This design was run with a modified .lib file in place of the original IHP SG13G2 PDK's. Gate delays, capacitances and power were changed (see the excerpt below), so these are not the results of the original IHP SG13G2. The PDK's .lef, .gds and wire RC files are unchanged.

## src/rtl/vga_timing_gen.sv

```systemverilog
// VGA timing generator with built-in test patterns.
// Free-running horizontal/vertical counters advance on the pixel enable.
// Every output is registered from the pre-increment counter values, so the
// outputs describe the pixel the counters pointed at one pix_en period earlier.
module vga_timing_gen #(
    parameter int H_VISIBLE = 800,
    parameter int H_FRONT   = 40,
    parameter int H_SYNC    = 128,
    parameter int H_BACK    = 88,
    parameter int V_VISIBLE = 600,
    parameter int V_FRONT   = 1,
    parameter int V_SYNC    = 4,
    parameter int V_BACK    = 23,
    parameter int H_POL     = 1,
    parameter int V_POL     = 1
) (
    input  logic        clk,
    input  logic        rst_n,
    input  logic        pix_en,
    input  logic [1:0]  pattern_sel,
    output logic        hsync,
    output logic        vsync,
    output logic        de,
    output logic [10:0] x,
    output logic [9:0]  y,
    output logic        frame_start,
    output logic [3:0]  red,
    output logic [3:0]  green,
    output logic [3:0]  blue
);

    localparam int H_TOTAL = H_VISIBLE + H_FRONT + H_SYNC + H_BACK;
    localparam int V_TOTAL = V_VISIBLE + V_FRONT + V_SYNC + V_BACK;

    // Thresholds are one bit wider than the counters so a sync pulse ending
    // exactly at the largest supported total still compares correctly.
    localparam logic [10:0] H_LAST     = 11'(H_TOTAL - 1);
    localparam logic [9:0]  V_LAST     = 10'(V_TOTAL - 1);
    localparam logic [11:0] H_VIS_END  = 12'(H_VISIBLE);
    localparam logic [11:0] H_SYNC_BEG = 12'(H_VISIBLE + H_FRONT);
    localparam logic [11:0] H_SYNC_END = 12'(H_VISIBLE + H_FRONT + H_SYNC);
    localparam logic [10:0] V_VIS_END  = 11'(V_VISIBLE);
    localparam logic [10:0] V_SYNC_BEG = 11'(V_VISIBLE + V_FRONT);
    localparam logic [10:0] V_SYNC_END = 11'(V_VISIBLE + V_FRONT + V_SYNC);
    localparam logic        H_ACT      = 1'(H_POL);
    localparam logic        V_ACT      = 1'(V_POL);

    logic [10:0] hc;
    logic [9:0]  vc;
    logic [3:0]  frame_cnt;
    logic [1:0]  pattern_reg;

    logic        h_wrap;
    logic        v_wrap;
    logic        at_origin;
    logic        visible;
    logic        h_active;
    logic        v_active;
    logic [1:0]  pattern_now;
    logic [3:0]  frame_now;
    logic [2:0]  bar_idx;
    logic [3:0]  red_next;
    logic [3:0]  green_next;
    logic [3:0]  blue_next;

    // Decode the current counter position into timing regions.
    always_comb begin
        h_wrap    = (hc == H_LAST);
        v_wrap    = (vc == V_LAST);
        at_origin = (hc == 11'd0) && (vc == 10'd0);
        visible   = ({1'b0, hc} < H_VIS_END) && ({1'b0, vc} < V_VIS_END);
        h_active  = ({1'b0, hc} >= H_SYNC_BEG) && ({1'b0, hc} < H_SYNC_END);
        v_active  = ({1'b0, vc} >= V_SYNC_BEG) && ({1'b0, vc} < V_SYNC_END);
        // The origin pixel already belongs to the new frame, so it sees the
        // freshly sampled pattern and the incremented frame count.
        pattern_now = at_origin ? pattern_sel : pattern_reg;
        frame_now   = at_origin ? frame_cnt + 4'd1 : frame_cnt;
        bar_idx     = 3'((32'(hc) << 3) / 32'(H_VISIBLE));
    end

    // Test pattern colour for the current position; black during blanking.
    always_comb begin
        red_next   = 4'h0;
        green_next = 4'h0;
        blue_next  = 4'h0;
        if (visible) begin
            case (pattern_now)
                2'd0: begin
                    red_next   = 4'h7;
                    green_next = 4'h1;
                    blue_next  = 4'hE;
                end
                2'd1: begin
                    red_next   = bar_idx[2] ? 4'hF : 4'h0;
                    green_next = bar_idx[1] ? 4'hF : 4'h0;
                    blue_next  = bar_idx[0] ? 4'hF : 4'h0;
                end
                2'd2: begin
                    red_next   = (hc[5] ^ vc[5]) ? 4'hF : 4'h0;
                    green_next = (hc[5] ^ vc[5]) ? 4'hF : 4'h0;
                    blue_next  = (hc[5] ^ vc[5]) ? 4'hF : 4'h0;
                end
                default: begin
                    red_next   = hc[7:4];
                    green_next = vc[7:4];
                    blue_next  = frame_now;
                end
            endcase
        end
    end

    // Horizontal and vertical position counters.
    always_ff @(posedge clk or negedge rst_n) begin
        if (!rst_n) begin
            hc <= 11'd0;
            vc <= 10'd0;
        end else if (pix_en) begin
            hc <= h_wrap ? 11'd0 : hc + 11'd1;
            if (h_wrap) begin
                vc <= v_wrap ? 10'd0 : vc + 10'd1;
            end
        end
    end

    // Per-frame state: pattern selection and frame counter update at frame start.
    always_ff @(posedge clk or negedge rst_n) begin
        if (!rst_n) begin
            frame_cnt   <= 4'd0;
            pattern_reg <= 2'd0;
        end else if (pix_en && at_origin) begin
            frame_cnt   <= frame_cnt + 4'd1;
            pattern_reg <= pattern_sel;
        end
    end

    // Registered video outputs; frame_start is a single-clock strobe.
    always_ff @(posedge clk or negedge rst_n) begin
        if (!rst_n) begin
            hsync       <= ~H_ACT;
            vsync       <= ~V_ACT;
            de          <= 1'b0;
            x           <= 11'd0;
            y           <= 10'd0;
            frame_start <= 1'b0;
            red         <= 4'h0;
            green       <= 4'h0;
            blue        <= 4'h0;
        end else begin
            frame_start <= pix_en && at_origin;
            if (pix_en) begin
                hsync <= h_active ? H_ACT : ~H_ACT;
                vsync <= v_active ? V_ACT : ~V_ACT;
                de    <= visible;
                x     <= visible ? hc : 11'd0;
                y     <= visible ? vc : 10'd0;
                red   <= red_next;
                green <= green_next;
                blue  <= blue_next;
            end
        end
    end

endmodule

```

## config.mk

```make
export PLATFORM = ihp-sg13g2
export DESIGN_NAME = vga_timing_gen
export DESIGN_NICKNAME = d
export VERILOG_FILES = /design/src/rtl/vga_timing_gen.sv
export SDC_FILE = /design/constraint.sdc
export NUM_CORES = 1
export LEC_CHECK = 0
export BUFFER_PORTS_ARGS = -buffer_cell sg13g2_buf_2
export CORE_MARGIN = 24
export CORE_UTILIZATION = 30
export CTS_CLUSTER_SIZE = 6
export DETAILED_ROUTE_END_ITERATION = 12
export GPL_ROUTABILITY_DRIVEN = 0
export LIB_FILES = /design/modified/sg13g2_stdcell_typ_1p20V_25C.lib
export PLACE_DENSITY = 0.56
export SKIP_CTS_REPAIR_TIMING = 1
export SLEW_MARGIN = 10
export SYNTH_ARGS = -nofsm -noshare
export SYNTH_HDL_FRONTEND = slang
export SYNTH_SLANG_ARGS = --single-unit
```

## constraint.sdc

```tcl
create_clock -name clk -period 2 [get_ports clk]
set_clock_uncertainty 0.2 [all_clocks]
set_input_delay 0.4 -clock clk [delete_from_list [all_inputs] [get_ports clk]]
set_output_delay 0.4 -clock clk [all_outputs]
set_load 0.1 [all_outputs]
```

## ihp-sg13g2_excerpts/config.mk

```make
# Some lines of ihp-sg13g2/config.mk
# A value set with ?= is a default, which the design's own settings replace.
export DONT_USE_CELLS += \
sg13g2_lgcp_1 \
sg13g2_sighold \
sg13g2_slgcp_1 \
sg13g2_dfrbp_2
export CORE_MARGIN ?= 17.5
export PLACE_DENSITY ?= 0.65
export MIN_ROUTING_LAYER    ?= Metal2
export MAX_ROUTING_LAYER    ?= Metal5
```

## ihp-sg13g2_excerpts/tech.lef

```lef
# Some lines of ihp-sg13g2/lef/sg13g2_tech.lef
LAYER Metal1
  TYPE ROUTING ;
  DIRECTION HORIZONTAL ;
  PITCH 0.42 ;
  WIDTH 0.16 ;
END Metal1
LAYER Metal2
  TYPE ROUTING ;
  DIRECTION VERTICAL ;
  PITCH 0.48 ;
  WIDTH 0.20 ;
END Metal2
LAYER Metal3
  TYPE ROUTING ;
  DIRECTION HORIZONTAL ;
  PITCH 0.42 ;
  WIDTH 0.20 ;
END Metal3
LAYER Metal4
  TYPE ROUTING ;
  DIRECTION VERTICAL ;
  PITCH 0.48 ;
  WIDTH 0.20 ;
END Metal4
LAYER Metal5
  TYPE ROUTING ;
  DIRECTION HORIZONTAL ;
  PITCH 0.42 ;
  WIDTH 0.20 ;
END Metal5
# Some lines of ihp-sg13g2/lef/sg13g2_stdcell.lef
SITE CoreSite
  CLASS CORE ;
  SIZE 0.48 BY 3.78 ;
END CoreSite
```

## ihp-sg13g2_excerpts/setRC.tcl

```tcl
# Some lines of ihp-sg13g2/setRC.tcl
# kohm/um and pF/um, for estimates until the routed wires are extracted.
set_layer_rc -layer Metal2 -resistance 2.53519E-03 -capacitance 1.69121E-04
set_layer_rc -layer Metal3 -resistance 1.54329E-03 -capacitance 1.82832E-04
set_layer_rc -layer Metal4 -resistance 6.31424E-04 -capacitance 1.66454E-04
set_layer_rc -layer Metal5 -resistance 6.84051E-04 -capacitance 8.57431E-05
set_wire_rc -signal -resistance 2.07259E-03 -capacitance 1.73072E-04
set_wire_rc -clock -resistance 2.48603E-03 -capacitance 1.44812E-04
```

## ihp-sg13g2_excerpts/modified/cells.lib

```liberty
/* modified .lib: these are not the original PDK's values */
/* Excerpt of the modified library that the flow read. Cells: for some kinds of gate, the type with
   the most instances after synthesis of the first run. It also covers part of the worst setup path
   after layout of the first run. Some of that path's arcs have their delay table, with only the
   index points near the path's slews and loads. Of an arc's conditions, only those that set its
   delay on the path are kept. The other tables are samples, cut to their first index points. Other
   cells, attributes and tables are omitted. */
/* /design/modified/sg13g2_stdcell_typ_1p20V_25C.lib (modified) */
library (sg13g2_stdcell_typ_1p20V_25C) {
  delay_model : table_lookup;
  capacitive_load_unit (1,pf);
  leakage_power_unit : "1pW";
  time_unit : "1ns";
  voltage_unit : "1V";
  input_threshold_pct_fall : 50;
  input_threshold_pct_rise : 50;
  nom_voltage : 1.2;
  output_threshold_pct_fall : 50;
  output_threshold_pct_rise : 50;
  slew_lower_threshold_pct_fall : 20;
  slew_lower_threshold_pct_rise : 20;
  slew_upper_threshold_pct_fall : 80;
  slew_upper_threshold_pct_rise : 80;
  power_lut_template (POWER_7x7ds1) {
    variable_1 : input_transition_time;
    variable_2 : total_output_net_capacitance;
  }
  lu_table_template (TIMING_DELAY_7x7ds1) {
    variable_1 : input_net_transition;
    variable_2 : total_output_net_capacitance;
  }
  power_lut_template (passive_POWER_7x1ds1) {
    variable_1 : input_transition_time;
  }
  cell (sg13g2_a21o_1) {
    area : 12.7008;
    pin (X) {
      direction : "output";
      function : "((A1*A2)+B1)";
      max_capacitance : 0.3;
      timing () {
        related_pin : "A1";
        timing_sense : positive_unate;
        timing_type : combinational;
        when : "!B1";
        cell_fall (TIMING_DELAY_7x7ds1) {
          index_1 ("0.0186, 0.0966");
          index_2 ("0.001, 0.0234, 0.039");
          values ( \
            "0.0975532, 0.16501, 0.202862", \
            "0.129229, 0.197404, 0.235442" \
          );
        }
      }
    }
    pin (A1) {
      direction : "input";
      capacitance : 0.00198383;
    }
    pin (A2) {
      direction : "input";
      capacitance : 0.00204936;
    }
    pin (B1) {
      direction : "input";
      capacitance : 0.00192109;
    }
  }
  cell (sg13g2_a22oi_1) {
    area : 10.8486;
    cell_leakage_power : 118.035;
    pin (Y) {
      direction : "output";
      function : "!((A1*A2)+(B1*B2))";
      max_capacitance : 0.3;
      internal_power () {
        related_pin : "B2";
        rise_power (POWER_7x7ds1) {
          index_1 ("0.0186, 0.0966, 0.174");
          index_2 ("0.001, 0.0234");
          values ( \
            "0.00264795, 0.00289799", \
            "0.00237698, 0.00266661", \
            "0.0024306, 0.00264675" \
          );
        }
      }
    }
    pin (A1) {
      direction : "input";
      capacitance : 0.00226564;
    }
    pin (A2) {
      direction : "input";
      capacitance : 0.00225985;
    }
    pin (B1) {
      direction : "input";
      capacitance : 0.00221765;
    }
    pin (B2) {
      direction : "input";
      capacitance : 0.00220123;
    }
  }
  cell (sg13g2_and2_1) {
    area : 9.072;
    cell_leakage_power : 64.6767;
    pin (X) {
      direction : "output";
      function : "(A*B)";
      max_capacitance : 0.3;
      timing () {
        related_pin : "A";
        timing_sense : positive_unate;
        timing_type : combinational;
        cell_rise (TIMING_DELAY_7x7ds1) {
          index_1 ("0.0186, 0.0966, 0.174");
          index_2 ("0.001, 0.0234, 0.039");
          values ( \
            "0.0483972, 0.0986099, 0.130513", \
            "0.0718957, 0.122819, 0.154667", \
            "0.087316, 0.138842, 0.170855" \
          );
        }
      }
    }
    pin (A) {
      direction : "input";
      capacitance : 0.00190692;
    }
    pin (B) {
      direction : "input";
      capacitance : 0.00190209;
    }
  }
  cell (sg13g2_buf_1) {
    area : 7.2576;
    cell_leakage_power : 75.0156;
    pin (X) {
      direction : "output";
      function : "A";
      max_capacitance : 0.3;
      internal_power () {
        related_pin : "A";
        rise_power (POWER_7x7ds1) {
          index_1 ("0.0186, 0.0966");
          index_2 ("0.001, 0.0234, 0.039");
          values ( \
            "0.00617157, 0.00661437, 0.006603", \
            "0.00587849, 0.00624144, 0.00632438" \
          );
        }
      }
    }
    pin (A) {
      direction : "input";
      capacitance : 0.00176544;
    }
  }
  cell (sg13g2_buf_2) {
    area : 9.072;
    pin (X) {
      direction : "output";
      function : "A";
      max_capacitance : 0.6;
      timing () {
        related_pin : "A";
        timing_sense : positive_unate;
        timing_type : combinational;
        cell_rise (TIMING_DELAY_7x7ds1) {
          index_1 ("0.0186, 0.0966");
          index_2 ("0.001, 0.0468");
          values ( \
            "0.0482187, 0.108534", \
            "0.0804172, 0.141662" \
          );
        }
      }
    }
    pin (A) {
      direction : "input";
      capacitance : 0.00204302;
    }
  }
  cell (sg13g2_dfrbpq_1) {
    area : 48.9888;
    cell_leakage_power : 336.941;
    pin (Q) {
      direction : "output";
      function : "IQ";
      max_capacitance : 0.3;
    }
    pin (CLK) {
      direction : "input";
      capacitance : 0.00268659;
      internal_power () {
        rise_power (passive_POWER_7x1ds1) {
          index_1 ("0.0186, 0.0966, 0.174");
          values ( \
            "0.00673855, 0.0065029, 0.00651901" \
          );
        }
      }
    }
    pin (D) {
      direction : "input";
      capacitance : 0.00137703;
    }
    pin (RESET_B) {
      direction : "input";
      capacitance : 0.00493406;
    }
    ff (IQ,IQN) {
      clear : "RESET_B'";
      clocked_on : "CLK";
      next_state : "D";
    }
  }
  cell (sg13g2_dfrbpq_2) {
    area : 50.8032;
    pin (Q) {
      direction : "output";
      function : "IQ";
      max_capacitance : 0.6;
      timing () {
        related_pin : "CLK";
        timing_sense : non_unate;
        timing_type : rising_edge;
        cell_rise (TIMING_DELAY_7x7ds1) {
          index_1 ("0.0186, 0.0966");
          index_2 ("0.001, 0.0468, 0.078");
          values ( \
            "0.128959, 0.184219, 0.217759", \
            "0.157872, 0.213124, 0.246639" \
          );
        }
      }
    }
    pin (CLK) {
      direction : "input";
      capacitance : 0.00269569;
    }
    pin (D) {
      direction : "input";
      capacitance : 0.00138058;
    }
    pin (RESET_B) {
      direction : "input";
      capacitance : 0.0049768;
    }
    ff (IQ,IQN) {
      clear : "RESET_B'";
      clocked_on : "CLK";
      next_state : "D";
    }
  }
  cell (sg13g2_inv_1) {
    area : 5.4432;
    cell_leakage_power : 34.6518;
    pin (Y) {
      direction : "output";
      function : "!(A)";
      max_capacitance : 0.3;
      timing () {
        related_pin : "A";
        timing_sense : negative_unate;
        timing_type : combinational;
        cell_rise (TIMING_DELAY_7x7ds1) {
          index_1 ("0.0186, 0.0966, 0.174");
          index_2 ("0.001, 0.0234, 0.039");
          values ( \
            "0.0180969, 0.0747093, 0.112761", \
            "0.0350534, 0.112094, 0.151661", \
            "0.0435242, 0.141706, 0.185889" \
          );
        }
      }
    }
    pin (A) {
      direction : "input";
      capacitance : 0.00206456;
    }
  }
  cell (sg13g2_mux2_1) {
    area : 18.144;
    cell_leakage_power : 221.705;
    pin (X) {
      direction : "output";
      function : "(!S*A0)+(S*A1)";
      max_capacitance : 0.3;
      timing () {
        related_pin : "A0";
        timing_sense : positive_unate;
        timing_type : combinational;
        cell_rise (TIMING_DELAY_7x7ds1) {
          index_1 ("0.0186, 0.0966");
          index_2 ("0.001, 0.0234, 0.039");
          values ( \
            "0.0863164, 0.163473, 0.211971", \
            "0.125117, 0.202637, 0.251241" \
          );
        }
      }
    }
    pin (A0) {
      direction : "input";
      capacitance : 0.00272494;
    }
    pin (A1) {
      direction : "input";
      capacitance : 0.00282692;
    }
    pin (S) {
      direction : "input";
      capacitance : 0.0049493;
    }
  }
  cell (sg13g2_nand2_1) {
    area : 7.2576;
    cell_leakage_power : 77.1833;
    pin (Y) {
      direction : "output";
      function : "!(A*B)";
      max_capacitance : 0.3;
      timing () {
        related_pin : "A";
        timing_sense : negative_unate;
        timing_type : combinational;
        cell_rise (TIMING_DELAY_7x7ds1) {
          index_1 ("0.0186, 0.0966, 0.174");
          index_2 ("0.001, 0.0234");
          values ( \
            "0.0238539, 0.0912033", \
            "0.0458909, 0.135989", \
            "0.0568883, 0.171473" \
          );
        }
      }
    }
    pin (A) {
      direction : "input";
      capacitance : 0.00219331;
    }
    pin (B) {
      direction : "input";
      capacitance : 0.00226337;
    }
  }
  cell (sg13g2_nor2_1) {
    area : 7.2576;
    cell_leakage_power : 44.7787;
    pin (Y) {
      direction : "output";
      function : "!(A+B)";
      max_capacitance : 0.3;
    }
    pin (A) {
      direction : "input";
      capacitance : 0.00258458;
    }
    pin (B) {
      direction : "input";
      capacitance : 0.0024812;
    }
  }
  cell (sg13g2_nor4_2) {
    area : 21.7728;
    pin (Y) {
      direction : "output";
      function : "!(A+B+C+D)";
      max_capacitance : 0.6;
      timing () {
        related_pin : "B";
        timing_sense : negative_unate;
        timing_type : combinational;
        cell_rise (TIMING_DELAY_7x7ds1) {
          index_1 ("0.0966, 0.174, 0.3294");
          index_2 ("0.001, 0.0468, 0.078");
          values ( \
            "0.130454, 0.403829, 0.586863", \
            "0.146801, 0.424851, 0.608272", \
            "0.169325, 0.464713, 0.649121" \
          );
        }
      }
    }
    pin (A) {
      direction : "input";
      capacitance : 0.00489505;
    }
    pin (B) {
      direction : "input";
      capacitance : 0.00485959;
    }
    pin (C) {
      direction : "input";
      capacitance : 0.00482125;
    }
    pin (D) {
      direction : "input";
      capacitance : 0.00470387;
    }
  }
  cell (sg13g2_o21ai_1) {
    area : 9.072;
    cell_leakage_power : 116.509;
    pin (Y) {
      direction : "output";
      function : "!((A1+A2)*B1)";
      max_capacitance : 0.3;
      timing () {
        related_pin : "A1";
        timing_sense : negative_unate;
        timing_type : combinational;
        cell_fall (TIMING_DELAY_7x7ds1) {
          index_1 ("0.0186, 0.0966");
          index_2 ("0.001, 0.0234");
          values ( \
            "0.0500501, 0.152695", \
            "0.0790692, 0.190679" \
          );
        }
      }
    }
    pin (A1) {
      direction : "input";
      capacitance : 0.00320297;
    }
    pin (A2) {
      direction : "input";
      capacitance : 0.00317357;
    }
    pin (B1) {
      direction : "input";
      capacitance : 0.00304915;
    }
  }
  cell (sg13g2_or3_1) {
    area : 12.7008;
    cell_leakage_power : 85.3461;
    pin (X) {
      direction : "output";
      function : "(A+B+C)";
      max_capacitance : 0.3;
    }
    pin (A) {
      direction : "input";
      capacitance : 0.00210133;
    }
    pin (B) {
      direction : "input";
      capacitance : 0.00204738;
    }
    pin (C) {
      direction : "input";
      capacitance : 0.00194649;
    }
  }
  cell (sg13g2_or4_1) {
    area : 14.5152;
    pin (X) {
      direction : "output";
      function : "(A+B+C+D)";
      max_capacitance : 0.3;
      timing () {
        related_pin : "C";
        timing_sense : positive_unate;
        timing_type : combinational;
        cell_fall (TIMING_DELAY_7x7ds1) {
          index_1 ("0.0186, 0.0966");
          index_2 ("0.001, 0.0234");
          values ( \
            "0.169563, 0.257935", \
            "0.195702, 0.284726" \
          );
        }
      }
    }
    pin (A) {
      direction : "input";
      capacitance : 0.00209616;
    }
    pin (B) {
      direction : "input";
      capacitance : 0.00202269;
    }
    pin (C) {
      direction : "input";
      capacitance : 0.00199616;
    }
    pin (D) {
      direction : "input";
      capacitance : 0.00192965;
    }
  }
  cell (sg13g2_tielo) {
    area : 7.2576;
    cell_leakage_power : 35.2873;
    pin (L_LO) {
      direction : "output";
      function : "0";
    }
  }
  cell (sg13g2_xnor2_1) {
    area : 14.5152;
    cell_leakage_power : 126.599;
    pin (Y) {
      direction : "output";
      function : "!(A^B)";
      max_capacitance : 0.3;
      timing () {
        related_pin : "A";
        timing_sense : non_unate;
        timing_type : combinational;
        cell_rise (TIMING_DELAY_7x7ds1) {
          index_1 ("0.0186, 0.0966, 0.174");
          index_2 ("0.001, 0.0234");
          values ( \
            "0.0489565, 0.167773", \
            "0.073744, 0.196725", \
            "0.0891425, 0.22173" \
          );
        }
      }
    }
    pin (A) {
      direction : "input";
      capacitance : 0.00387904;
    }
    pin (B) {
      direction : "input";
      capacitance : 0.00351093;
    }
  }
}
```

# results with the modified .lib
; ---- Use of the excerpt's cells after synthesis of the first run
[synth_cells_by_type]
columns = lib_cell, count, total_area_um2
row1 = dfrbpq_1, 63, 3086.3
row2 = buf_1, 39, 283.0
row3 = a22oi_1, 38, 412.2
row4 = inv_1, 36, 196.0
row5 = nand2_1, 35, 254.0
row6 = nor2_1, 32, 232.2
row7 = o21ai_1, 20, 181.4
row8 = xnor2_1, 19, 275.8
row9 = and2_1, 15, 136.1
row10 = a21o_1, 7, 88.9
row11 = mux2_1, 6, 108.9
row12 = or3_1, 5, 63.5
row13 = buf_2, 5, 45.4
row14 = or4_1, 3, 43.5
row15 = nor4_2, 2, 43.5
row16 = tielo, 1, 7.3
row17 = types not in the excerpt (20), 139, 1602.1
row18 = all cells, 465, 7060.2

; ---- Cell delays on the worst setup path of the routed design of the first run
; Loads are pin plus wire capacitance. Wire resistance can move a delay away from a plain table lookup.
[layout_path_start]
path_kind = flip-flop to flip-flop
launch_clk_at_ns = 0.2184
[layout_arcs]
columns = lib_cell, arc, edge_in_out, input_wire_delay_ns, input_transition_ns, load_pF, cell_delay_ns
row1 = dfrbpq_2, CLK -> Q, rise -> rise, 0.0000, 0.0204, 0.0284, 0.1623
row2 = buf_8, A -> X, rise -> rise, 0.0005, 0.0530, 0.0366, 0.0742
row3 = buf_2, A -> X, rise -> rise, 0.0006, 0.0274, 0.0224, 0.0800
row4 = o21ai_1, A1 -> Y, rise -> fall, 0.0002, 0.0476, 0.0036, 0.0730
row5 = a21o_1, A1 -> X, fall -> fall, 0.0000, 0.0466, 0.0030, 0.1148
row6 = a22oi_1, B2 -> Y, fall -> rise, 0.0000, 0.0294, 0.0127, 0.1296
row7 = a221oi_1, B1 -> Y, rise -> fall, 0.0002, 0.1498, 0.0086, 0.1386
row8 = nor4_2, B -> Y, fall -> rise, 0.0001, 0.1197, 0.0095, 0.1862
row9 = a21o_1, A2 -> X, rise -> rise, 0.0001, 0.1415, 0.0054, 0.1548
row10 = a221oi_1, B1 -> Y, rise -> fall, 0.0000, 0.0447, 0.0033, 0.0704
row11 = or4_1, C -> X, fall -> fall, 0.0000, 0.0831, 0.0187, 0.2611
row12 = a221oi_1, B1 -> Y, fall -> rise, 0.0004, 0.0969, 0.0050, 0.1680
[layout_capture]
arrival_time_ns = 1.8337
t_required_ns = 1.8995
slack_ns = 0.0659

# results with the modified .lib
==> summary.log, run 1 <==
qor: status.outcome finished with violations
qor: status.failing_checks max-fanout violations
qor: finish.fill_cells 1452
qor: sta.min_period_over_period 0.967
qor: clocking.clock_sink_count 63
qor: synth.syn-num-nets 470
qor: synth.netlist_instances 465
qor: sta.final_min_period 1.93 ns
qor: sta.grt_setup_unrepaired true
qor: die.core.rowCount 39
qor: drt.uppermost_metal_layer_occupied_by_signal_nets Metal4
qor: synth.synth-warning-count 1
qor: setup_path.cp-end-kind flip-flop
qor: setup_path.crit_start hc[8]$_DFFE_PN0P_
qor: drt.drt_pre_antenna_iters 4
qor: synth.post_synth_instance_area 7060 um^2
qor: synth.post_synth.cell_area_avg 15.2 um^2
qor: grt.initial_antenna_violation_count 0
qor: finish.finish.utilization 0.372
qor: die.tapCellCount 0
qor: synth.seq_area_frac_synth 0.437
qor: setup_path.cp_data_arrival_time 1.83 ns
qor: clocking.clock_pin_transition_on_the_worst_setup_and_hold_timing_paths 0.02 ns
qor: pwr.vdd_ir_drop_max 0.00248 V
qor: die.core 22600 um^2
qor: drt.metal2Wirelength 8570 um
qor: clocking.cell_at_the_root_of_the_clock_tree buf_8
qor: drt.via_per_inst 6.51
qor: setup_path.capture_point_of_the_worst_reg_to_reg_path blue[3]$_DFFE_PN0P_
qor: finish.antennaDiodeCount 0
qor: clocking.cts_buffers 17
qor: drt.metal4RoutedLength 538 um
qor: sta.final-max-slew-violation-count 0
qor: synth.ys_types 36
qor: min_path.worst_hold_path_type reg2reg
qor: drt.drt_iter0_markers 220
qor: sta.hold_violations 0
qor: setup_path.regToRegStartpoint hc[8]$_DFFE_PN0P_
qor: clocking.htree_levels 4
qor: grt.global_route.usage.total 0.0514
qor: setup_path.crit_required 1.90 ns
qor: finish.design.final.nets 557
qor: die.num_io_pins 42
qor: pwr.power.static_leakage 579 nW
qor: sta.fanout_violations 1
qor: synth.synth_seq_cells 63
qor: setup_path.worstSetupPathType reg2reg
qor: drt.route.antenna.remaining_nets 0
qor: placed_design.portBuffers 40
qor: clocking.cts_tree done
qor: grt.number_of_global_route_vias_before_repair 3611
qor: die.fp.dieArea 40600 um^2
qor: grt.grt_first_pass_wirelength 23900 um
qor: pwr.netSwitchingFraction 0.293
qor: sta.achievable-frequency 0.517 GHz
qor: pwr.switching_power 0.00115 W
qor: drt.avgRoutedWirePerCell 27.4 um
qor: pwr.internal_power 0.00278 W
qor: die.die_x 201 um
qor: placed_design.dp.final_hpwl 11600 um
qor: pwr.seq_power_share 0.314
qor: sta.timing.final.setup_violations 0
qor: clocking.cts.path.max_buffers 2
qor: placed_design.preCtsSetupSlack 0.00402 ns
qor: drt.route.final.wire_length 15100 um
qor: synth.ys_dominant_reg_cell dfrbpq_1
qor: drt.wl_metal3 6000 um
qor: finish.top_reg_by_flops hc
qor: grt.grt_max_degree 17
qor: die.floorplan.die.height 201 um
qor: finish.drive_gt1_frac 0.187
qor: finish.layout-area-overhead-vs-synth 18.9%
qor: sta.worst_pin_slew 0.248 ns
qor: pwr.share_comb_of_total_power 0.254
qor: die.floorplan.initialDensity 0.313
qor: grt.overflow_left_after_global_routing 0
qor: setup_path.sort_of_element_at_the_start_of_the_critical_path flip-flop
qor: drt.route.vias.total 3587
qor: drt.route.detailed.drc 0
qor: setup_path.worstRegToRegCells 11
qor: job.number_of_maximum_capacitance_violations 0
qor: pwr.power.clock.fraction 0.432
qor: setup_path.timing.reg2reg.setup_slack 0.07 ns
qor: sta.timing.setup.tns 0 ns
qor: finish.largest_reg_flops 11
qor: pwr.power_per_cell_area 468 nW/um^2
qor: setup_path.timing.critical_path.fanout_max 8
qor: sta.max-slew-margin-rel 0.901
qor: sta.finalWorstSetupSlack 0.0659 ns
qor: setup_path.worstSetupEndpoint blue[3]$_DFFE_PN0P_
qor: clocking.clk_latency 0.22 ns
logic make-up (layout without fill, tap and decap cells):
family	count (synthesis)	count (layout)	share of synthesized area
AND/OR/NAND/NOR	171	171	0.222
flip-flops	63	63	0.437
other	1	1	0.00103
multiplexers	6	6	0.0154
XOR/XNOR	31	31	0.0637
AO/OA/AOI/OAI	105	105	0.160
buffers and inverters	88	174	0.101
layer usage:
| metal | vias to the layer above | global-route usage |
|---|---|---|
| Metal1 | 1820 | - |
| Metal4 | 0 | 0.000995 |
| Metal2 | 1668 | 0.134 |
| Metal5 | - | 0 |
| Metal3 | 99 | 0.0767 |
synth_stat cells (5+ instances only):
master	count	share of area
a221oi_1	13	0.027
nor2_1	32	0.033
a21oi_1	25	0.032
xor2_1	12	0.025
nor4_1	5	0.0077
nor3_1	12	0.015
buf_2	5	0.0064
a22oi_1	38	0.058
nand2b_1	16	0.021
buf_4	5	0.010
a21o_1	7	0.013
inv_1	36	0.028
nor2b_1	6	0.0077
nand3_1	17	0.022
xnor2_1	19	0.039
o21ai_1	20	0.026
buf_1	39	0.040
mux2_1	6	0.015
and2_1	15	0.019
nand4_1	8	0.012
dfrbpq_1	63	0.44
or3_1	5	0.0090
nand2_1	35	0.036
critical path, stage by stage (launching register included):
cell and delay [ns]:
dfrbpq_2 0.16, buf_8 0.07, buf_2 0.08, o21ai_1 0.07, a21o_1 0.11, a22oi_1 0.13
a221oi_1 0.14, nor4_2 0.19, a21o_1 0.15, a221oi_1 0.07, or4_1 0.26, a221oi_1 0.17
worst min path at each step:
stage | endpoint | from | cells past startpoint | slack (ns)
2_1_floorplan | frame_cnt[3]$_DFFE_PN0P_ | frame_cnt[3]$_DFFE_PN0P_ | 1 | 0.002
6_report | vc[0]$_DFFE_PN0P_ | vc[0]$_DFFE_PN0P_ | 1 | 0.03
3_3_place_gp | frame_cnt[3]$_DFFE_PN0P_ | frame_cnt[3]$_DFFE_PN0P_ | 1 | 0.01
4_1_cts | frame_cnt[3]$_DFFE_PN0P_ | frame_cnt[3]$_DFFE_PN0P_ | 1 | 0.03
3_5_place_dp | vc[0]$_DFFE_PN0P_ | vc[0]$_DFFE_PN0P_ | 1 | 0.02
5_1_grt | frame_cnt[3]$_DFFE_PN0P_ | frame_cnt[3]$_DFFE_PN0P_ | 1 | 0.04
power groups by stage:
| stage | Sequential, W | Clock [W] | Combinational [W] |
|---|---|---|---|
| final | 0.00123 | 0.00170 | 0.000996 |
| after global routing | 0.00125 | 0.00177 | 0.00108 |
| after CTS | 0.00123 | 0.00172 | 0.000935 |
| after detailed placement | 0.00124 | 0 | 0.000927 |
| after global placement | 0.00123 | 0 | 0.000919 |
| after floorplan | 0.00143 | 0 | 0.000540 |
cell type report:
| class | count | area [um^2] | area share |
|---|---|---|---|
| Timing Repair Buffer | 120 | 1010 | 0.121 |
| Inverter | 36 | 196 | 0.0233 |
| Sequential cell | 63 | 3100 | 0.369 |
| Tie cell | 1 | 7.26 | 0.000864 |
| Clock buffer | 18 | 764 | 0.0910 |
| Multi-Input combinational cell | 313 | 3320 | 0.395 |
layout by cell type, fill, tap and decap left out, drive strengths merged:
cell type / count
xor2: 12
a21o: 8
xnor2: 19
a22oi: 38
and3: 3
a21oi: 26
buf: 138
nand3: 17
nor2: 32
dfrbpq: 63
nor2b: 6
a221oi: 13
inv: 36
mux2: 6
or3: 5
and2: 15
o21ai: 20
nor4: 7
nand2b: 16
or2: 2
nor3: 14
or4: 3
nand2: 37
tielo: 1
nand3b: 3
and4: 3
nand4: 8
per-stage QoR:
step	hold WS [ns]	std cells	instance area, um^2	power (W)
finish	0.0269	551	8400	0.00393
CTS	0.0316	536	8160	0.00389
global placement	0.0116	518	7400	0.00215
floorplan	0.00240	465	7060	0.00197
detailed placement	0.0247	518	7400	0.00216
global route	0.0404	551	8400	0.00410
Note: power is estimated with default switching activity, not from simulation.
==> run 2, diff against run 1 <==
Settings changed: ABC_AREA set to 1, MAX_ROUTING_LAYER set to Metal4, PLACE_DENSITY 0.56 to 0.57, SLEW_MARGIN 10 to not set.
# results with the modified .lib
==> run 2 against run 1 <==
Net effect: hold slack better by 0.0081 ns; first-iteration DRC count is 22% lower; the flow finishes with violations (max-fanout violations, negative setup slack); final area is 10% lower; total power is 0.39% higher; non-clock buffer count down 20; worst setup slack worse by 0.18 ns; critical endpoint unchanged; sequential cell count unchanged; count of clock-buffer cells in the layout unchanged; critical path depth is 12 higher.
==> summary.log, run 2 <==
qor: finish.layout-area-overhead-vs-synth 23.9%
qor: min_path.cell_count_of_the_worst_hold_path 2 [+1]
qor: clocking.cts_tree done
qor: setup_path.timing.critical_path.buf_inv 2 [unchanged]
qor: status.outcome finished with violations
qor: setup_path.regToRegStartpoint hc[8]$_DFFE_PN0P_
qor: grt.global_route.usage.total 0.0644 [+0.0130]
qor: clocking.cts.path.max_buffers 2 [unchanged]
qor: sta.achievable-frequency 0.472 GHz [-8.7%]
qor: pwr.power.static_leakage 505 nW [-13%]
qor: synth.synth-warning-count 1 [unchanged]
qor: setup_path.worstRegToRegCells 23 [+12]
qor: die.tapCellCount 0 [unchanged]
qor: placed_design.detailed_place.area 6640 um^2 [-10%]
qor: sta.grt_setup_unrepaired true
qor: min_path.min_to y[2]$_DFFE_PN0P_
qor: grt.overflow_left_after_global_routing 0 [unchanged]
qor: die.floorplan.initialDensity 0.307 [-0.00613]
qor: setup_path.critical-path-slowest-cell dfrbpq_2
qor: synth.post_synth.cell_area_avg 15.3 um^2 [+0.83%]
qor: synth.netlist_instances 398 [-14%]
qor: sta.fanout_violations 1 [unchanged]
qor: clocking.clock_sink_count 63 [unchanged]
qor: sta.hold_violations 0 [unchanged]
qor: drt.route.vias.total 3041 [-15%]
qor: synth.ys_types 29 [-19%]
qor: job.number_of_maximum_capacitance_violations 0 [unchanged]
qor: finish.top_reg_by_flops hc
qor: pwr.power.total 0.00394 W [+0.39%]
qor: finish.design.final.nets 512 [-8.1%]
qor: synth.syn-num-nets 403 [-14%]
qor: sta.final_min_period 2.12 ns [+0.184 ns]
qor: status.failing_checks max-fanout violations, negative setup slack
qor: grt.grt_max_degree 17 [unchanged]
qor: die.die_x 191 um [-5.4%]
qor: die.core 19900 um^2 [-12%]
qor: die.floorplan.die.height 191 um [-5.4%]
qor: setup_path.critical-path-top-delay-family simple AND/OR/NAND/NOR gates
qor: grt.grt_first_pass_wirelength 19400 um [-19%]
qor: drt.route.detailed.drc 0 [unchanged]
qor: drt.drt_iter0_markers 172 [-22%]
qor: pwr.power_per_cell_area 522 nW/um^2 [+12%]
qor: placed_design.portBuffers 40 [unchanged]
qor: clocking.cell_at_the_root_of_the_clock_tree buf_8
qor: placed_design.dp.final_hpwl 9820 um [-15%]
qor: die.num_io_pins 42 [unchanged]
qor: pwr.vdd_ir_drop_max 0.00665 V [+170%]
qor: clocking.clk_latency 0.22 ns [about the same]
qor: grt.initial_antenna_violation_count 0 [unchanged]
qor: sta.max-slew-margin-rel 0.881 [-0.0203]
qor: finish.layout.cell_area.non_filler 7550 um^2 [-10%]
qor: finish.drive_gt1_frac 0.170 [-0.0170]
qor: synth.netlist.top_cell.by_area dfrbpq_1
qor: drt.avgRoutedWirePerCell 24.6 um [-10%]
qor: drt.wl_metal3 5210 um [-13%]
qor: finish.layout.cells.most_common dfrbpq_1
qor: drt.route.final.wire_length 12400 um [-18%]
qor: finish.most_frequent_cells_in_the_layout dfrbpq_1 (62), nand2_1 (61), buf_1 (57)
qor: setup_path.sort_of_element_at_the_start_of_the_critical_path flip-flop
qor: setup_path.capture_point_of_the_worst_reg_to_reg_path blue[3]$_DFFE_PN0P_
qor: drt.metal2Wirelength 6840 um [-20%]
qor: setup_path.cp_dominant_cell_by_count nand2_2
qor: min_path.worst_hold_path_type reg2reg
qor: synth.yosysMostFrequentCell dfrbpq_1
qor: finish.antennaDiodeCount 0 [unchanged]
qor: setup_path.timing.critical_path.fanout_max 5 [-3]
qor: synth.seq_area_frac_synth 0.506 [+0.0693]
qor: die.fp.dieArea 36300 um^2 [-11%]
qor: setup_path.critical-path-max-stage-delay 0.17 ns [-0.09 ns]
qor: clocking.htree_levels 4 [unchanged]
qor: setup_path.timing.reg2reg.setup_slack -0.12 ns [-0.18 ns]
qor: synth.synth_seq_cells 63 [unchanged]
qor: drt.metal4RoutedLength 380 um [-29%]
qor: setup_path.worstSetupPathType reg2reg
qor: drt.route.antenna.remaining_nets 0 [unchanged]
qor: synth.ys_dominant_reg_cell dfrbpq_1
qor: clocking.cts_buffers 17 [unchanged]
qor: sta.timing.final.setup_violations 8 [+8]
qor: synth.synth.cells.most_frequent dfrbpq_1 (63), nand2_1 (62), inv_1 (49)
qor: sta.finalWorstSetupSlack -0.118 ns [-0.184 ns]
qor: min_path.min-delay-start y[2]$_DFFE_PN0P_
qor: setup_path.crit_required 1.93 ns [+0.03 ns]
qor: finish.largest_reg_flops 11 [unchanged]
qor: setup_path.cp-end-kind flip-flop
qor: sta.worst_pin_slew 0.299 ns [+0.0509 ns]
qor: setup_path.cp_data_arrival_time 2.05 ns [+0.22 ns]
qor: synth.synth_top_area_cells dfrbpq_1 (51%), nand2_1 (7.4%), xnor2_1 (5.5%)
qor: grt.number_of_global_route_vias_before_repair 3069 [-15%]
qor: sta.min_period_over_period 1.06 [+0.0920]
qor: clocking.clock_pin_transition_on_the_worst_setup_and_hold_timing_paths 0.02 ns [about the same]
qor: finish.finish.utilization 0.380 [+0.00811]
qor: synth.synth.top_cell.area_share 0.506 [+0.0693]
qor: synth.post_synth_instance_area 6090 um^2 [-14%]
qor: die.core.rowCount 37 [-5.1%]
qor: sta.final-max-slew-violation-count 0 [unchanged]
qor: drt.drt_pre_antenna_iters 4 [unchanged]
qor: drt.via_per_inst 6.01 [-7.7%]
qor: setup_path.crit_chain inv_16 > nand2_2 > nand3_1 > buf_2 > xnor2_1 > nor2b_2 > a22oi_1 > xnor2_1 > nor2_2 > nand2_2 > nand2_2 > nand3_1 > nand2_1 > nand2b_1 > nor2b_1 > nand3_1 > nand2_1 > nand2_2 > nand2_2 > nand2_2 > nand4_1 > nand2_1 > nand2_2
==> run 2: final cells by class <==
class / instances / area, um^2
timing repair buffer: 100 / 804
clock buffer: 18 / 764
fill: 1264 / 12300
inverter: 53 / 323
tie: 1 / 7.26
multi-input combinational: 271 / 2570
sequential: 63 / 3090
==> run 2: worst max path at each step <==
stage	startpoint	to	slack, ns	cells after the start
floorplan	hc[8]$_DFFE_PN0P_	blue[1]$_DFFE_PN0P_	0.12	21
finish	hc[8]$_DFFE_PN0P_	blue[3]$_DFFE_PN0P_	-0.12	23
detailed placement	hc[8]$_DFFE_PN0P_	blue[0]$_DFFE_PN0P_	-0.09	22
global placement	hc[8]$_DFFE_PN0P_	blue[0]$_DFFE_PN0P_	0.04	20
CTS	hc[8]$_DFFE_PN0P_	blue[3]$_DFFE_PN0P_	-0.11	24
global route	hc[8]$_DFFE_PN0P_	blue[3]$_DFFE_PN0P_	-0.25	25
==> run 2: cell families after synthesis <==
group | share of synthesized area
buffers and inverters | 0.0738
DFF | 0.506
other | 0.00119
xor gates and xnor gates | 0.0643
and+or+nand+nor | 0.256
AOI/OAI and AO/OA | 0.0982
==> run 2: layer usage <==
metal	vias to the layer above	global-route usage	part of all wire
Metal2	1411	0.120	0.55
Metal1	1561	-	-
Metal5	-	-	0
Metal3	69	0.0712	0.42
Metal4	0	0.000246	0.031
==> run 2: metrics by stage <==
stage	hold slack, ns	worst slack (ns)	setup TNS, ns	cells
after floorplan	0.0103	0.119	0	398
after detailed placement	0.0323	-0.0945	-0.429	471
after CTS	0.0377	-0.113	-0.494	489
after global routing	0.0457	-0.252	-1.64	506
final	0.0350	-0.118	-0.541	506
after global placement	0.0316	0.0404	0	471
==> run 2: worst reg2reg max path, stage delays in order, from the launching register on <==
cell and delay, ns:
dfrbpq_2 0.17, inv_16 0.03, nand2_2 0.03, nand3_1 0.10, buf_2 0.10, xnor2_1 0.10
nor2b_2 0.06, a22oi_1 0.09, xnor2_1 0.13, nor2_2 0.07, nand2_2 0.06, nand2_2 0.06
nand3_1 0.10, nand2_1 0.07, nand2b_1 0.11, nor2b_1 0.10, nand3_1 0.05, nand2_1 0.06
nand2_2 0.04, nand2_2 0.04, nand2_2 0.05, nand4_1 0.09, nand2_1 0.07, nand2_2 0.05
==> run 2: power by group <==
| group | switching (W) | total (W) | internal [W] |
|---|---|---|---|
| sequential | 0.0000703 | 0.00124 | 0.00117 |
| clock | 0.000399 | 0.00170 | 0.00130 |
| combinational | 0.000708 | 0.000999 | 0.000291 |
